<file path="src/rtl/updown_counter_param_if.sv">
`default_nettype none
// ============================================================================
// Module      : updown_counter_param_if
// Description : Control and status bundle for the parametrised up/down counter.
// Revision    : 1.0 - initial release
// ============================================================================
interface updown_counter_param_if #(
    parameter int WIDTH = 8
);
    logic             en;
    logic             dir;
    logic             load;
    logic [WIDTH-1:0] load_val;
    logic [WIDTH-1:0] max_val;
    logic             sat_mode;
    logic             clr_flags;
    logic [WIDTH-1:0] count;
    logic             at_max;
    logic             at_zero;
    logic             wrap_pulse;
    logic             ovf;
    logic             unf;

    modport master (
        output en, dir, load, load_val, max_val, sat_mode, clr_flags,
        input  count, at_max, at_zero, wrap_pulse, ovf, unf
    );

    modport slave (
        input  en, dir, load, load_val, max_val, sat_mode, clr_flags,
        output count, at_max, at_zero, wrap_pulse, ovf, unf
    );
endinterface
`default_nettype wire

</file>
<file path="src/rtl/updown_counter_param.sv">
`default_nettype none
// ============================================================================
// Module      : updown_counter_param
// Description : Up/down counter with runtime limit, load, wrap/saturate mode,
//               boundary pulse and sticky overflow/underflow flags.
// Revision    : 1.0 - initial release
// ============================================================================
module updown_counter_param #(
    parameter int unsigned WIDTH     = 8,
    parameter int unsigned RESET_VAL = 0
) (
    input  wire                   clk,
    input  wire                   rst,
    updown_counter_param_if.slave bus
);
    localparam logic [WIDTH-1:0] c_reset_val = WIDTH'(RESET_VAL);
    localparam logic [WIDTH-1:0] c_one       = WIDTH'(1);

    logic [WIDTH-1:0] r_count;
    logic             r_wrap;
    logic             r_ovf;
    logic             r_unf;

    logic [WIDTH-1:0] w_count_nxt;
    logic             w_up_evt;
    logic             w_dn_evt;

    always_comb begin
        w_count_nxt = r_count;
        w_up_evt    = 1'b0;
        w_dn_evt    = 1'b0;
        if (bus.load) begin
            w_count_nxt = (bus.load_val > bus.max_val) ? bus.max_val : bus.load_val;
        end else if (bus.en) begin
            if (bus.dir) begin
                if (r_count >= bus.max_val) begin
                    w_up_evt    = 1'b1;
                    w_count_nxt = bus.sat_mode ? bus.max_val : '0;
                end else begin
                    w_count_nxt = r_count + c_one;
                end
            end else begin
                // A limit lowered below the count pulls it back without an event.
                if (r_count > bus.max_val) begin
                    w_count_nxt = bus.max_val;
                end else if (r_count == '0) begin
                    w_dn_evt    = 1'b1;
                    w_count_nxt = bus.sat_mode ? '0 : bus.max_val;
                end else begin
                    w_count_nxt = r_count - c_one;
                end
            end
        end
    end

    always_ff @(posedge clk or posedge rst) begin
        if (rst) begin
            r_count <= c_reset_val;
            r_wrap  <= 1'b0;
            r_ovf   <= 1'b0;
            r_unf   <= 1'b0;
        end else begin
            r_count <= w_count_nxt;
            r_wrap  <= w_up_evt | w_dn_evt;
            // Setting takes precedence over a same-edge clear.
            r_ovf   <= w_up_evt | (r_ovf & ~bus.clr_flags);
            r_unf   <= w_dn_evt | (r_unf & ~bus.clr_flags);
        end
    end

    assign bus.count      = r_count;
    assign bus.at_max     = (r_count >= bus.max_val);
    assign bus.at_zero    = (r_count == '0);
    assign bus.wrap_pulse = r_wrap;
    assign bus.ovf        = r_ovf;
    assign bus.unf        = r_unf;
endmodule
`default_nettype wire
</file>
<file path="src/flat_wrapper.sv">
// flat-port wrapper written by rule: the top's interface ports become plain ports
module updown_counter_param_flat 
#(
    parameter int unsigned WIDTH     = 8,
    parameter int unsigned RESET_VAL = 0
)
  (clk, rst, bus_en, bus_dir, bus_load, bus_load_val, bus_max_val, bus_sat_mode, bus_clr_flags, bus_count, bus_at_max, bus_at_zero, bus_wrap_pulse, bus_ovf, bus_unf);
  updown_counter_param_if #(.WIDTH(WIDTH)) bus_i ();
  input  wire clk;
  input  wire rst;
  input wire logic [$bits(bus_i.en)-1:0] bus_en;
  input wire logic [$bits(bus_i.dir)-1:0] bus_dir;
  input wire logic [$bits(bus_i.load)-1:0] bus_load;
  input wire logic [$bits(bus_i.load_val)-1:0] bus_load_val;
  input wire logic [$bits(bus_i.max_val)-1:0] bus_max_val;
  input wire logic [$bits(bus_i.sat_mode)-1:0] bus_sat_mode;
  input wire logic [$bits(bus_i.clr_flags)-1:0] bus_clr_flags;
  output wire logic [$bits(bus_i.count)-1:0] bus_count;
  output wire logic [$bits(bus_i.at_max)-1:0] bus_at_max;
  output wire logic [$bits(bus_i.at_zero)-1:0] bus_at_zero;
  output wire logic [$bits(bus_i.wrap_pulse)-1:0] bus_wrap_pulse;
  output wire logic [$bits(bus_i.ovf)-1:0] bus_ovf;
  output wire logic [$bits(bus_i.unf)-1:0] bus_unf;
  assign bus_i.en = bus_en;
  assign bus_i.dir = bus_dir;
  assign bus_i.load = bus_load;
  assign bus_i.load_val = bus_load_val;
  assign bus_i.max_val = bus_max_val;
  assign bus_i.sat_mode = bus_sat_mode;
  assign bus_i.clr_flags = bus_clr_flags;
  assign bus_count = bus_i.count;
  assign bus_at_max = bus_i.at_max;
  assign bus_at_zero = bus_i.at_zero;
  assign bus_wrap_pulse = bus_i.wrap_pulse;
  assign bus_ovf = bus_i.ovf;
  assign bus_unf = bus_i.unf;
  updown_counter_param #(.WIDTH(WIDTH), .RESET_VAL(RESET_VAL)) u_core (.clk(clk), .rst(rst), .bus(bus_i));
endmodule
</file>
<file path="config.mk">
export PLATFORM = ihp-sg13g2
export DESIGN_NAME = updown_counter_param_flat
export DESIGN_NICKNAME = d
export VERILOG_FILES = /design/src/rtl/updown_counter_param_if.sv /design/src/rtl/updown_counter_param.sv /design/src/flat_wrapper.sv
export SDC_FILE = /design/constraint.sdc
export NUM_CORES = 1
export LEC_CHECK = 0
export BUFFER_PORTS_ARGS = -buffer_cell sg13g2_buf_2
export CORE_UTILIZATION = 35
export CTS_CLUSTER_SIZE = 6
export DETAILED_ROUTE_END_ITERATION = 12
export PLACE_DENSITY = 0.63
export SYNTH_ARGS = -nofsm -noshare
export SYNTH_HDL_FRONTEND = slang
export SYNTH_SLANG_ARGS = --single-unit
export TNS_END_PERCENT = 20
</file>
<file path="constraint.sdc">
create_clock -name clk -period 2.8 [get_ports clk]
set_input_delay 0.14 -clock clk [delete_from_list [all_inputs] [get_ports clk]]
set_output_delay 0.14 -clock clk [all_outputs]
set_load 0.005 [all_outputs]
</file>
==> results.md, run 1 <==
- The total of flip-flops plus latches after synthesis is 11.
- The internal power of the cells totals ~0.45 mW.
- For the worst flop-to-flop path, the logic depth is 10.
- The overall global routing resource usage is 6.594%.
- The max-slew headroom at the worst pin is 75.18%.
- In this run switching power makes up 36.22% of total power.
- The flow ran to the end, and the final reports show no timing, DRC or antenna violations.
- The final critical path takes up 72.45% of the cycle.
- Setup repair after global routing left no endpoint under its margin.
- TritonCTS built the clock tree.
- The startpoint identified for the worst hold timing path is bus_clr_flags.
- Counting I/O delays and the setup requirement, the final critical path takes around 2.0 ns.
- The analysis attributes to net switching a power of about 0.26 mW.
- The worst register-to-register path ends at u_core.bus.count[5].
- The layout net count is ~320.
- The path class of the tightest hold or removal check is in -> reg.
- The overall die height is between 100 and 150 µm.
- The worst setup path is launched from a register.
- The final number of max-transition violations was 0.
- The final routed wire length divided by cell count is about 26 µm.
- The remaining design rule violation count is 0.
- The horizontal extent of the die is about 130 µm.
- The number of core rows is 24.
- The first global-routing pass estimated 12240 µm of wire.
- Clock tree synthesis selected as its root buffer the cell buf_4.
- The via count of the first global-routing pass is about 1900.
- The power per cell area is ~210 nW/µm².
- The max-fanout violation count came to 0.
- Clock tree synthesis found a total of 11 sinks.
- The type of destination of the critical path is a register.
- Tracing the worst setup path back leads to its startpoint at u_core.bus.count[0].
- During tapcell insertion the tool placed 0 well taps.
- The detailed-route vias per instance is roughly 6.6.
- The die area is about 16000 µm².
- The highest layer touched by signal routing is Metal5.
- The number of hold violations in the final report was 0.
- The post-route netlist has ~16% of its cells at a drive strength greater than 1.
- The share of the Yosys chip area taken by registers is ~18%.
- Per report_power, the combinational group accounts for 49.8% of the total.
- IR analysis of the VDD net gives a maximum drop of roughly 1.3 mV.
- In this run the remaining antenna-violating nets after routing total 0.
- The synthesized net count is 273.
- The count of endpoints failing setup in the final report is 0.
- The destination of the worst hold path is u_core.bus.unf.
- Summed over all nets, the half-perimeter wirelength after detailed placement is about 6300 µm.
- The area of the mapped netlist is ~3000 µm².
- The repair_antennas step left the layout with diodes totalling 0.
- The transition time at the pin with the least slew margin is 0.6223 ns.
- Clock-pin slew was measured on the worst setup and hold paths at approximately 0.050 ns.
- Summed over all nets, wire length on Metal3 after detailed routing comes to approximately 3600 µm.
- The detailed router put a total of between 3000 and 4000 µm of wire on Metal2.
- Post-CTS timing repair inserted 0 buffers for setup.
- The maximum count of clock buffers along a single path is 2.
- The final layout contains routed wiring with a total length of 7688 µm.
- The wire length on Metal4 is 455 µm.
- The tool flagged a number of max-cap violations equal to 0.
- For the final routed database, the setup TNS stands at 0 ns.
- The layout overhead on the synthesized area is 8.338%.
- The number of filler instances in the final layout is approximately 590.
- The effective utilization at floorplan is roughly 36%.
- The worst setup path is of the reg -> reg kind.
- In this run, distinct cell masters in the synthesized netlist total 37.
- The clock reaches the later pin of the worst-skew pair after between 0.15 and 0.2 ns.
- The placer's final routability congestion estimate is 0.4983.
- Input and output buffers added on the ports amount to 35.
- In the synthesized netlist, the number of instances is 250.
- After global routing the overflow that remains totals 0.
- The depth of the CTS H-tree is 1.
- The final setup skew is between 0.003 and 0.004 ns.
- Cells fill about two fifths of the core in the end.
- For flop-to-flop paths, the worst setup slack is 0.77 ns.
- Per report_power, the clock group accounts for 11.3% of the total.
- The startpoint identified for the worst register-to-register timing path is u_core.bus.count[0].
- The worst hold path was traced through 3 stages.
- The leakage power figure is approximately 320 nW.
- The number of antenna violations at the first check in global routing came to 0.
- The required time of the critical path is roughly 2.9 ns.
- The number of iterations in the first detailed-routing pass is 4.
- For this run, the number of Yosys warnings is 1.
- The total I/O pin count is 36.
- The floorplan step defined a core boundary enclosing roughly 8400 µm².
- The number of buffers inserted during clock tree synthesis is 3.
- The first routing iteration left approximately 170 violations.
- The number of vias in the routed layout is 1920.
- The number of resized instances in the post-cts repair step is 0.
- Averaged over all synthesized cells, the footprint is around 12 µm².
- STA puts the critical path data arrival time at approximately 2.1 ns.
- In this run, post-CTS hold repair placed 0 buffers.
- Entering global routing, the biggest net connects 9 pins.
- The fmax is a little under 0.5 GHz.
- In this run, flip-flops and latches consume roughly two fifths of the power.
- The maximum fanout along the worst path is 7.
==> synthesized netlist by cell type <==
cell type   n  area (µm²)
a21o_1     11       139.7
a21oi_1    10       90.72
a221oi_1   10       145.2
a22oi_1     6       65.09
and2_1      5       45.36
and3_1      1       12.70
and4_1      1       14.52
and4_2      1       16.33
buf_1       4       29.03
buf_16      1       45.36
buf_2       1       9.072
buf_4       4       58.06
buf_8       4       94.35
dfrbpq_1   11       538.9
inv_1      20       108.9
inv_8       1       18.14
mux2_1      6       108.9
mux2_2      3       59.88
nand2_1    24       174.2
nand2b_1   14       127.0
nand2b_2    1       14.52
nand3_1    11       99.79
nand3b_1    1       12.70
nand4_1     6       65.32
nor2_1     15       108.9
nor2_2      1       10.89
nor2b_1    12       108.9
nor2b_2     1       12.70
nor3_1     14       127.0
nor4_1      6       65.32
nor4_2      1       21.77
o21ai_1    21       190.5
or2_1       2       18.14
or3_1       1       12.70
or4_1       1       14.52
xnor2_1    12       174.2
xor2_1      6       87.09
==> worst max-delay path by stage <==
stage	endpoint	cells after the start
global placement	u_core.bus.count[6]	9
finish	u_core.bus.count[5]	10
detailed placement	u_core.bus.count[5]	10
global route	u_core.bus.count[5]	10
CTS	u_core.bus.count[5]	10
floorplan	u_core.bus.count[2]	8
==> critical path, cell delays in order, from the launching register on <==
cell,delay [ns]
dfrbpq_1,0.24
nand2b_2,0.14
a21o_1,0.12
a21o_1,0.12
a221oi_1,0.53
inv_8,0.08
buf_1,0.16
buf_1,0.17
a221oi_1,0.17
nor4_1,0.08
a21o_1,0.11
==> final cells by class <==
| class | count | area [µm²] | area share [%] |
|---|---|---|---|
| Inverter | 21 | 127.0 | 3.848 |
| Timing Repair Buffer | 52 | 440.9 | 13.36 |
| Clock buffer | 3 | 43.55 | 1.319 |
| Multi-Input combinational cell | 204 | 2145 | 64.98 |
| Clock inverter | 1 | 5.443 | 0.1649 |
| Sequential cell | 11 | 538.9 | 16.33 |
==> cell families (layout without fill, tap and decap cells) <==
logic type	after synthesis	in the layout	share of synthesized area, %
AO/OA/AOI/OAI	58	58	20.72
XOR/XNOR	18	18	8.577
buffers and inverters	35	77	11.91
flip-flops	11	11	17.69
multiplexers	9	9	5.539
AND/OR/NAND/NOR	119	119	35.56
==> routing by layer <==
layer	track usage, %	vias up
Metal1	-	973
Metal2	16.51	871
Metal3	10.30	74
Metal4	0.3198	2
Metal5	0	-
==> cell usage in the layout, fill, tap and decap left out <==
cell type | Yosys | final
mux2_1 | 6 | 6
and4_1 | 1 | 1
nor4_1 | 6 | 6
dfrbpq_1 | 11 | 11
nand4_1 | 6 | 6
and4_2 | 1 | 1
a21o_1 | 11 | 11
buf_4 | 4 | 3
or4_1 | 1 | 1
nor4_2 | 1 | 1
inv_1 | 20 | 21
and2_1 | 5 | 5
nand2b_1 | 14 | 14
nor2b_2 | 1 | 1
mux2_2 | 3 | 3
nand3_1 | 11 | 11
inv_8 | 1 | 1
xor2_1 | 6 | 6
a22oi_1 | 6 | 6
buf_1 | 4 | 17
nand3b_1 | 1 | 1
o21ai_1 | 21 | 21
nor2b_1 | 12 | 12
or3_1 | 1 | 1
xnor2_1 | 12 | 12
nand2_1 | 24 | 24
nor2_2 | 1 | 1
a21oi_1 | 10 | 10
or2_1 | 2 | 2
nand2b_2 | 1 | 1
buf_2 | 1 | 35
a221oi_1 | 10 | 10
nor2_1 | 15 | 15
and3_1 | 1 | 1
nor3_1 | 14 | 14
==> state kept, by name (all words and copies together), names as in the netlist <==
name                   cells
u_core.bus.ovf             1
u_core.bus.count           8
u_core.bus.wrap_pulse      1
u_core.bus.unf             1
==> power groups by stage <==
stage                     clock network, mW  logic, mW  registers, mW
after global routing                 0.0889      0.389          0.277
after CTS                            0.0819      0.349          0.274
after global placement                    0      0.347          0.275
final                                0.0798      0.350          0.274
after floorplan                           0      0.280          0.270
after detailed placement                  0      0.348          0.277
==> through the flow <==
stage          setup WS (ns)  cells  area (µm²)  hold WS [ns]  power (mW)
5_1_grt               0.6214    292        3300        0.1789      0.7555
3_3_place_gp          0.8803    288        3251        0.2840      0.6228
2_1_floorplan          1.469    250        3046        0.2561      0.5503
4_1_cts               0.7960    292        3300        0.1569      0.7051
3_5_place_dp          0.8033    288        3251        0.2832      0.6249
6_report              0.7714    292        3300        0.1590      0.7040
Power figures use the tool's default switching activity.
==> run 2, diff against run 1 <==
Settings changed: PLACE_DENSITY 0.63 to 0.65.
Clock period 2.8 ns to 1.65 ns, I/O delays scaled along.
==> run 2 against run 1 <==
  * Register-to-register slack got worse by 0.66 ns
  * Non-clock buffer count rose by 9
  * Highest routed layer is now Metal4
  * Largest cell class unchanged
  * Global-route usage barely moved
  * Flip-flop and latch count did not move
  * Combinational power rose by 79%
  * Die area did not move
  * Clock skew barely moved
  * Clock power rose by 69%
==> results.md, run 2 (same netlist as run 1, synthesis figures left out) <==
- In the final layout, the multi-input gates occupy ~2100 µm².
- Walking the worst path, the cells encountered are buf_1, nand3_1, nor2_1, nand2_1, xor2_1, mux2_2, o21ai_1, a21o_1.
- The final critical path time including I/O delays and setup is around 1.5 ns.
- The worst path uses 93.01% of the clock period.
- The worst-case register-to-register setup slack is 0.12 ns.
- Global routing used under 10% of the available tracks.
- The tree built by TritonCTS fans out to 11 sinks.
- The total grt overflow is 0.
- After floorplanning, the core was sized to cover around 8400 µm².
- The via count of the first global-routing pass was between 1500 and 2000.
- The flow ran to the end, and the final reports show no timing, DRC or antenna violations.
- The die area is 16460 µm².
- The instance area after placement is 3319 µm².
- Leaving out fill and tap cells, the most frequent cell in the layout is buf_2.
- During I/O placement, the number of pins put on the boundary was 36.
- The total inserted antenna cells is 0.
- Internal power comes to just under 0.8 mW.
- The final number of max-transition violations is 0.
- The root buffer cell is buf_4.
- The tapcell count is 0.
- The kind of critical path is reg -> reg.
- The part of the total power dissipated in the clock network is between 10% and 20%.
- At the pin with the least slew margin, the transition time is about 0.31 ns.
- The depth of the CTS H-tree is 1.
- The maximum count of clock buffers along a single path is 2.
- The number of filler instances in the final layout is 577.
- The remaining design rule violation count is 0.
- The final antenna-violating net count is 0.
- The worst register-to-register path begins at u_core.bus.count[0].
- The number of hold buffers added after CTS was 0.
- The library cells used most frequently in the layout, excluding fill and tap cells, are 36 x buf_2, 24 x nand2_1, 24 x buf_1.
- The worst endpoint data arrival time is between 1.5 and 2 ns.
- The worst reg2reg path depth is 8.
- The overall die height is between 100 and 150 µm.
- Routability-driven placement finished with a final weighted congestion of just under 0.5.
- The final setup skew is approximately 0.0036 ns.
- In this run the worst path has a maximum fanout of 8.
- The fraction of layout cells with a size suffix above 1 is between 15 and 20%.
- Wires add up to ~7700 µm.
- For this run, the detailed router's first-pass iteration total came to 4.
- The endpoint of the most critical register-to-register path is u_core.bus.count[5].
- The tool flagged a number of max-cap violations equal to 0.
- In this run the horizontal extent of the chip is between 100 and 150 µm.
- STA classifies the critical path startpoint as a register.
- The layout overhead on the synthesized area is 10.78%.
- The startpoint identified for the worst hold timing path is bus_clr_flags.
- Data on the critical path is required at its endpoint by around 1.7 ns.
- The number of core rows is 24.
- In this run the power spent charging and discharging nets is roughly 0.44 mW.
- The relative contribution of combinational cells to total power is about half.
- The worst min-delay path category is in -> reg.
- The worst-case IR drop observed on VDD is 3.032 mV.
- The max-fanout violation count is 0.
- The count of buffers added by post-CTS timing repair for setup is 0.
- For this run, the post-layout net count is between 300 and 400.
- The register with the most flip-flops in the layout has 8 of them.
- The fmax is ~0.65 GHz.
- The number of vias in the routed layout is between 1500 and 2000.
- The number of port buffers is 35.
- The number of buffers inserted during clock tree synthesis is 3.
- Measured against its own limit, the worst slew margin works out to between 80% and 90%.
- The depth of the worst hold-timing path is 3.
- The effective utilization at floorplan is between 30% and 40%.
- Setup violations remaining at the end of the flow were counted as 0.
- In the routed layout, each cell is associated on average with a via count of ~6.6.
- The first global-routing pass estimated 12250 µm of wire.
- Once detailed placement completed, the half-perimeter wirelength came to ~6400 µm.
- The sequential cells in the finished layout cover a total of 538.9 µm².
- The finished cells cover about 3400 µm².
- The maximum cell stage delay along the critical path is roughly 0.24 ns.
- For this block, the initial DRC count from the detailed router was 143.
- The critical path's top delay family is simple AND/OR/NAND/NOR gates.
- The number of hold violations in the final report came to 0.
- The number of antenna violations at the first check in global routing is 0.
- Entering global routing, the biggest net connects 9 pins.
- TritonCTS built the clock tree.
- Net switching is a little over a third of the power.
- The highest-delay cell along the critical path is nor2_1.
- The register clock-pin slew on the reported worst setup and hold paths is 0.05 ns.
- The worst hold path terminates at u_core.bus.unf.
- Together, buffers and inverters on the worst path number 1.
- The sequential group share of total power is 37.4%.
- The final total negative setup slack is 0 ns.
- Dividing the detail-routed wire length by the instance count gives roughly 25 µm.
- For this design the static power due to leakage is approximately 320 nW.
- At the later pin of the worst-skew pair, clock insertion delay measures about 0.18 ns.
- STA classifies the critical path endpoint as a register.
- For this design the ratio of total power to cell area is approximately 360 nW/µm².
- Setup repair after global routing left no endpoint under its margin.
## run 2: changes by cell type in the layout (fill, tap and decap cells not counted)
| cell | delta |
|---|---|
| buf_1 | +7 |
| buf_2 | +1 |
| buf_4 | +1 |
## run 2: cell type report
cell class / instances / share of cell area, %
clock buffer: 3 / 1.290
clock inverter: 1 / 0.1613
inverter: 21 / 3.763
multi-input combinational: 204 / 63.55
sequential: 11 / 15.97
timing repair buffer: 61 / 15.27
## run 2: stage by stage
step,setup slack [ns],util (%),power [mW],hold WS [ns],cells
floorplan,0.3194,-,0.9338,0.1986,250
global placement,0.1541,39.49,1.069,0.2806,297
detailed placement,0.1161,39.49,1.071,0.2883,297
CTS,0.09241,40.07,1.209,0.1005,301
global route,0.009948,40.16,1.305,0.1102,301
finish,0.1154,40.16,1.213,0.1057,301
## run 2: power groups by stage
stage / Clock (mW) / Combinational [mW] / Sequential [mW]
after global placement: 0 / 0.612 / 0.457
after global routing: 0.153 / 0.692 / 0.460
after CTS: 0.139 / 0.616 / 0.454
final: 0.135 / 0.625 / 0.453
after floorplan: 0 / 0.475 / 0.459
after detailed placement: 0 / 0.613 / 0.458
## run 2: tightest hold or removal path, delay by kind of cell
family                 cells  cell delay, ns
buffers and inverters      1            0.06
AO/OA/AOI/OAI              1            0.04
AND/OR/NAND/NOR            1            0.07
## run 2: worst max-delay path by stage
stage                         from             endpoint  slack, ns  cells past startpoint
6_report       u_core.bus.count[0]  u_core.bus.count[5]       0.12                      8
2_1_floorplan  u_core.bus.count[3]  u_core.bus.count[2]       0.32                      8
5_1_grt        u_core.bus.count[0]  u_core.bus.count[4]       0.01                     10
3_5_place_dp   u_core.bus.count[4]  u_core.bus.count[0]       0.12                     10
3_3_place_gp   u_core.bus.count[4]  u_core.bus.count[0]       0.15                     10
4_1_cts        u_core.bus.count[4]  u_core.bus.count[0]       0.09                     10
## run 2: per-layer routing
metal,vias to the layer above,wire [µm],GRT usage (%)
Metal1,990,-,-
Metal2,889,3529,15.84
Metal3,94,3683,11.01
Metal4,0,453,0
Metal5,-,0,0
## run 2: repair_timing
item / 4_1_cts / 5_1_grt
resized for setup: 0 / 2
hold endpoints to repair: 0 / 0
endpoints found under the setup margin: 0 / 2
==> run 3, diff against run 2 <==
Settings changed: CORE_UTILIZATION 35 to 30, PLACE_DENSITY 0.65 to 0.59.
==> run 3 against run 2 <==
  * Die area increased by 12%
  * Worst setup slack gained 0.023 ns
  * First-iteration DRC count decreased by 20%
  * Count of clock-buffer cells in the layout stayed put
  * Register-to-register slack improved by 0.02 ns
  * Fmax is 1.5% higher
  * Sequential power increased by 4%
==> results.md, run 3 (same netlist as run 1, synthesis figures left out) <==
- The flow ran to the end, and the final reports show no timing, DRC or antenna violations.
- The final routed wire length divided by cell count is between 20 and 30 µm.
- The detailed-route vias per instance is about 6.4.
- In this run the remaining antenna-violating nets after routing total 0.
- The pin count of the biggest net entering global routing is 9.
- At the later pin of the worst-skew pair, clock insertion delay measures 0.18 ns.
- The number of antenna diodes in the final layout is 0.
- The cell sitting at the root of the clock tree is a buf_4.
- Routability-driven placement finished with a final weighted congestion of 0.5477.
- Across all register-to-register paths, the minimum setup slack is about 0.14 ns.
- The worst reg2reg path depth is 9.
- The count of buffers added by post-CTS timing repair for setup is 0.
- 36 I/O pins were placed.
- The final total negative setup slack is 0 ns.
- The number of flip-flops in the largest register is 8.
- The number of resized instances in the post-cts repair step is 0.
- STA puts the critical path data required time at around 1.7 ns.
- The non-filler instance count after layout is around 300.
- The worst endpoint data arrival time is between 1.5 and 2 ns.
- Across the VDD grid, the largest voltage drop is a little over 6 mV.
- Clock skew on the completed layout was measured at approximately 0.0017 ns.
- TritonCTS built the clock tree.
- Compared with the post-synthesis result, the final layout area differs by 11.44%.
- The overall die height is about 140 µm.
- The die area is roughly 18000 µm².
- The number of port buffers is 35.
- The via count of the first global-routing pass is between 1500 and 2000.
- The number of antenna violations at the first check in global routing is 0.
- The final layout contains 325 nets.
- The post-detailed-placement half-perimeter wirelength is ~6700 µm.
- Global routing used 6.089% of the available tracks across all layers.
- The tapcell count is 0.
- For this design the static power due to leakage is around 410 nW.
- The kind of critical path is reg -> reg.
- The beginning of the worst register-to-register path is u_core.bus.count[0].
- The type of destination of the critical path is a register.
- The final number of max-transition violations is 0.
- The type of element launching the critical path is a register.
- Setup repair after global routing left no endpoint under its margin.
- The critical path ends at u_core.bus.count[5].
- The clock net in this run drives a total of 11 sinks.
- The total instance count after detailed placement is about 300.
- Measured against its own limit, the worst slew margin works out to approximately 90%.
- The effective utilization at floorplan is 30.90%.
- The horizontal extent of the die is 135.8 µm.
- The min-delay analysis places its worst path in the category in -> reg.
- After clock tree synthesis, the clock-pin slew on the worst setup and hold paths is 0.05 ns.
- Setup violations remaining at the end of the flow were counted as 0.
- The library cell used most frequently in the layout, excluding fill and tap cells, is buf_2.
- The fraction of layout cells with a size suffix above 1 is 17.61%.
- The transition time at the pin with the least slew margin is about 0.3 ns.
- The maximum fanout along the worst path is 8.
- Leaving out fill and tap cells, the most frequent cells in the layout are 38 x buf_2, 24 x nand2_1, 22 x buf_1.
- The power per cell area is around 360 nW/µm².
- The fmax is around 0.66 GHz.
- The wire length of the first global-routing pass is 12640 µm.
- In this run the number of H-tree levels came out at 1.
- The endpoint of the most critical register-to-register path is u_core.bus.count[5].
- The final design utilization is 34.43%.
- Row generation in the floorplan step produced 26 rows.
- The total grt overflow is 0.
- The number of hold buffers added after CTS was 0.
- The first detailed-routing pass took 4 iterations.
- The clock passes through at most 2 buffers.
- Of the available clock period, the critical path in the final layout requires 91.59%.
- The final critical path time including I/O delays and setup is approximately 1.5 ns.
- After layout, the design draws a total of ~1.2 mW.
- The max-fanout violation count is 0.
- The number of vias in the routed layout is ~1900.
- The first element of the critical path is u_core.bus.count[0].
- After detailed routing, the total wire length is 8024 µm.
- For this run, design rule violations remaining after detail routing come to 0.
- The floorplan step defined a core boundary enclosing 9859 µm².
- In this run, the number of DRC markers left after iteration 0 of detailed routing was ~120.
- The tool flagged a number of max-cap violations equal to 0.
- The number of hold violations in the final report is 0.
- In this run, CTS created clock tree buffers numbering 3.
## run 3: cell count changes in the layout (fill, tap and decap cells not counted)
cell      delta
nand2b_1     -1
buf_2        +2
buf_1        -2
dfrbpq_2     +1
buf_8        +1
dfrbpq_1     -1
buf_4        -1
nand2b_2     +1
## run 3: worst max-delay path, cell delays in order, from the launching register on
cell and delay (ns):
dfrbpq_1 0.20, nand2b_2 0.12, a21o_1 0.12, a21o_1 0.12
a221oi_1 0.19, buf_8 0.15, buf_1 0.10, mux2_2 0.18
o21ai_1 0.09, a21o_1 0.12
## run 3: stage by stage
stage                     instance area (µm²)  hold WS [ns]  setup WS (ns)
after floorplan                          3046        0.1986         0.3194
after global placement                   3335        0.2837         0.1089
after detailed placement                 3335        0.2883        0.03943
after CTS                                3384       0.09869        0.04387
after global routing                     3395        0.1019        0.01289
final                                    3395        0.1003         0.1387
## run 3: worst min path at each step
stage                    from               endpoint  slack [ns]  cells past startpoint
6_report        bus_clr_flags         u_core.bus.ovf        0.10                      3
2_1_floorplan         bus_dir  u_core.bus.wrap_pulse        0.20                      2
3_3_place_gp   u_core.bus.unf         u_core.bus.unf        0.28                      2
5_1_grt         bus_clr_flags         u_core.bus.unf        0.10                      3
4_1_cts         bus_clr_flags         u_core.bus.ovf         0.1                      3
3_5_place_dp   u_core.bus.ovf         u_core.bus.ovf        0.29                      2
## run 3: power breakdown
| part | switching [mW] | internal, mW |
|---|---|---|
| combinational | 0.331 | 0.293 |
| sequential | 0.0452 | 0.424 |
| clock | 0.0706 | 0.0690 |
## run 3: final cells by class
type,instances,area (µm²)
inverter,21,127.0
clock inverter,1,5.443
fill,696,6465
timing repair buffer,61,528.0
sequential,11,540.7
multi-input combinational,204,2150
clock buffer,3,43.55
## run 3: metal layers
layer	up-vias	wire, µm	share of wire [%]	global-route usage [%]
Metal4	2	332	4.1	0
Metal3	53	4001	50	10.63
Metal1	991	-	-	-
Metal2	887	3686	46	14.09
Metal5	-	4	0.050	0
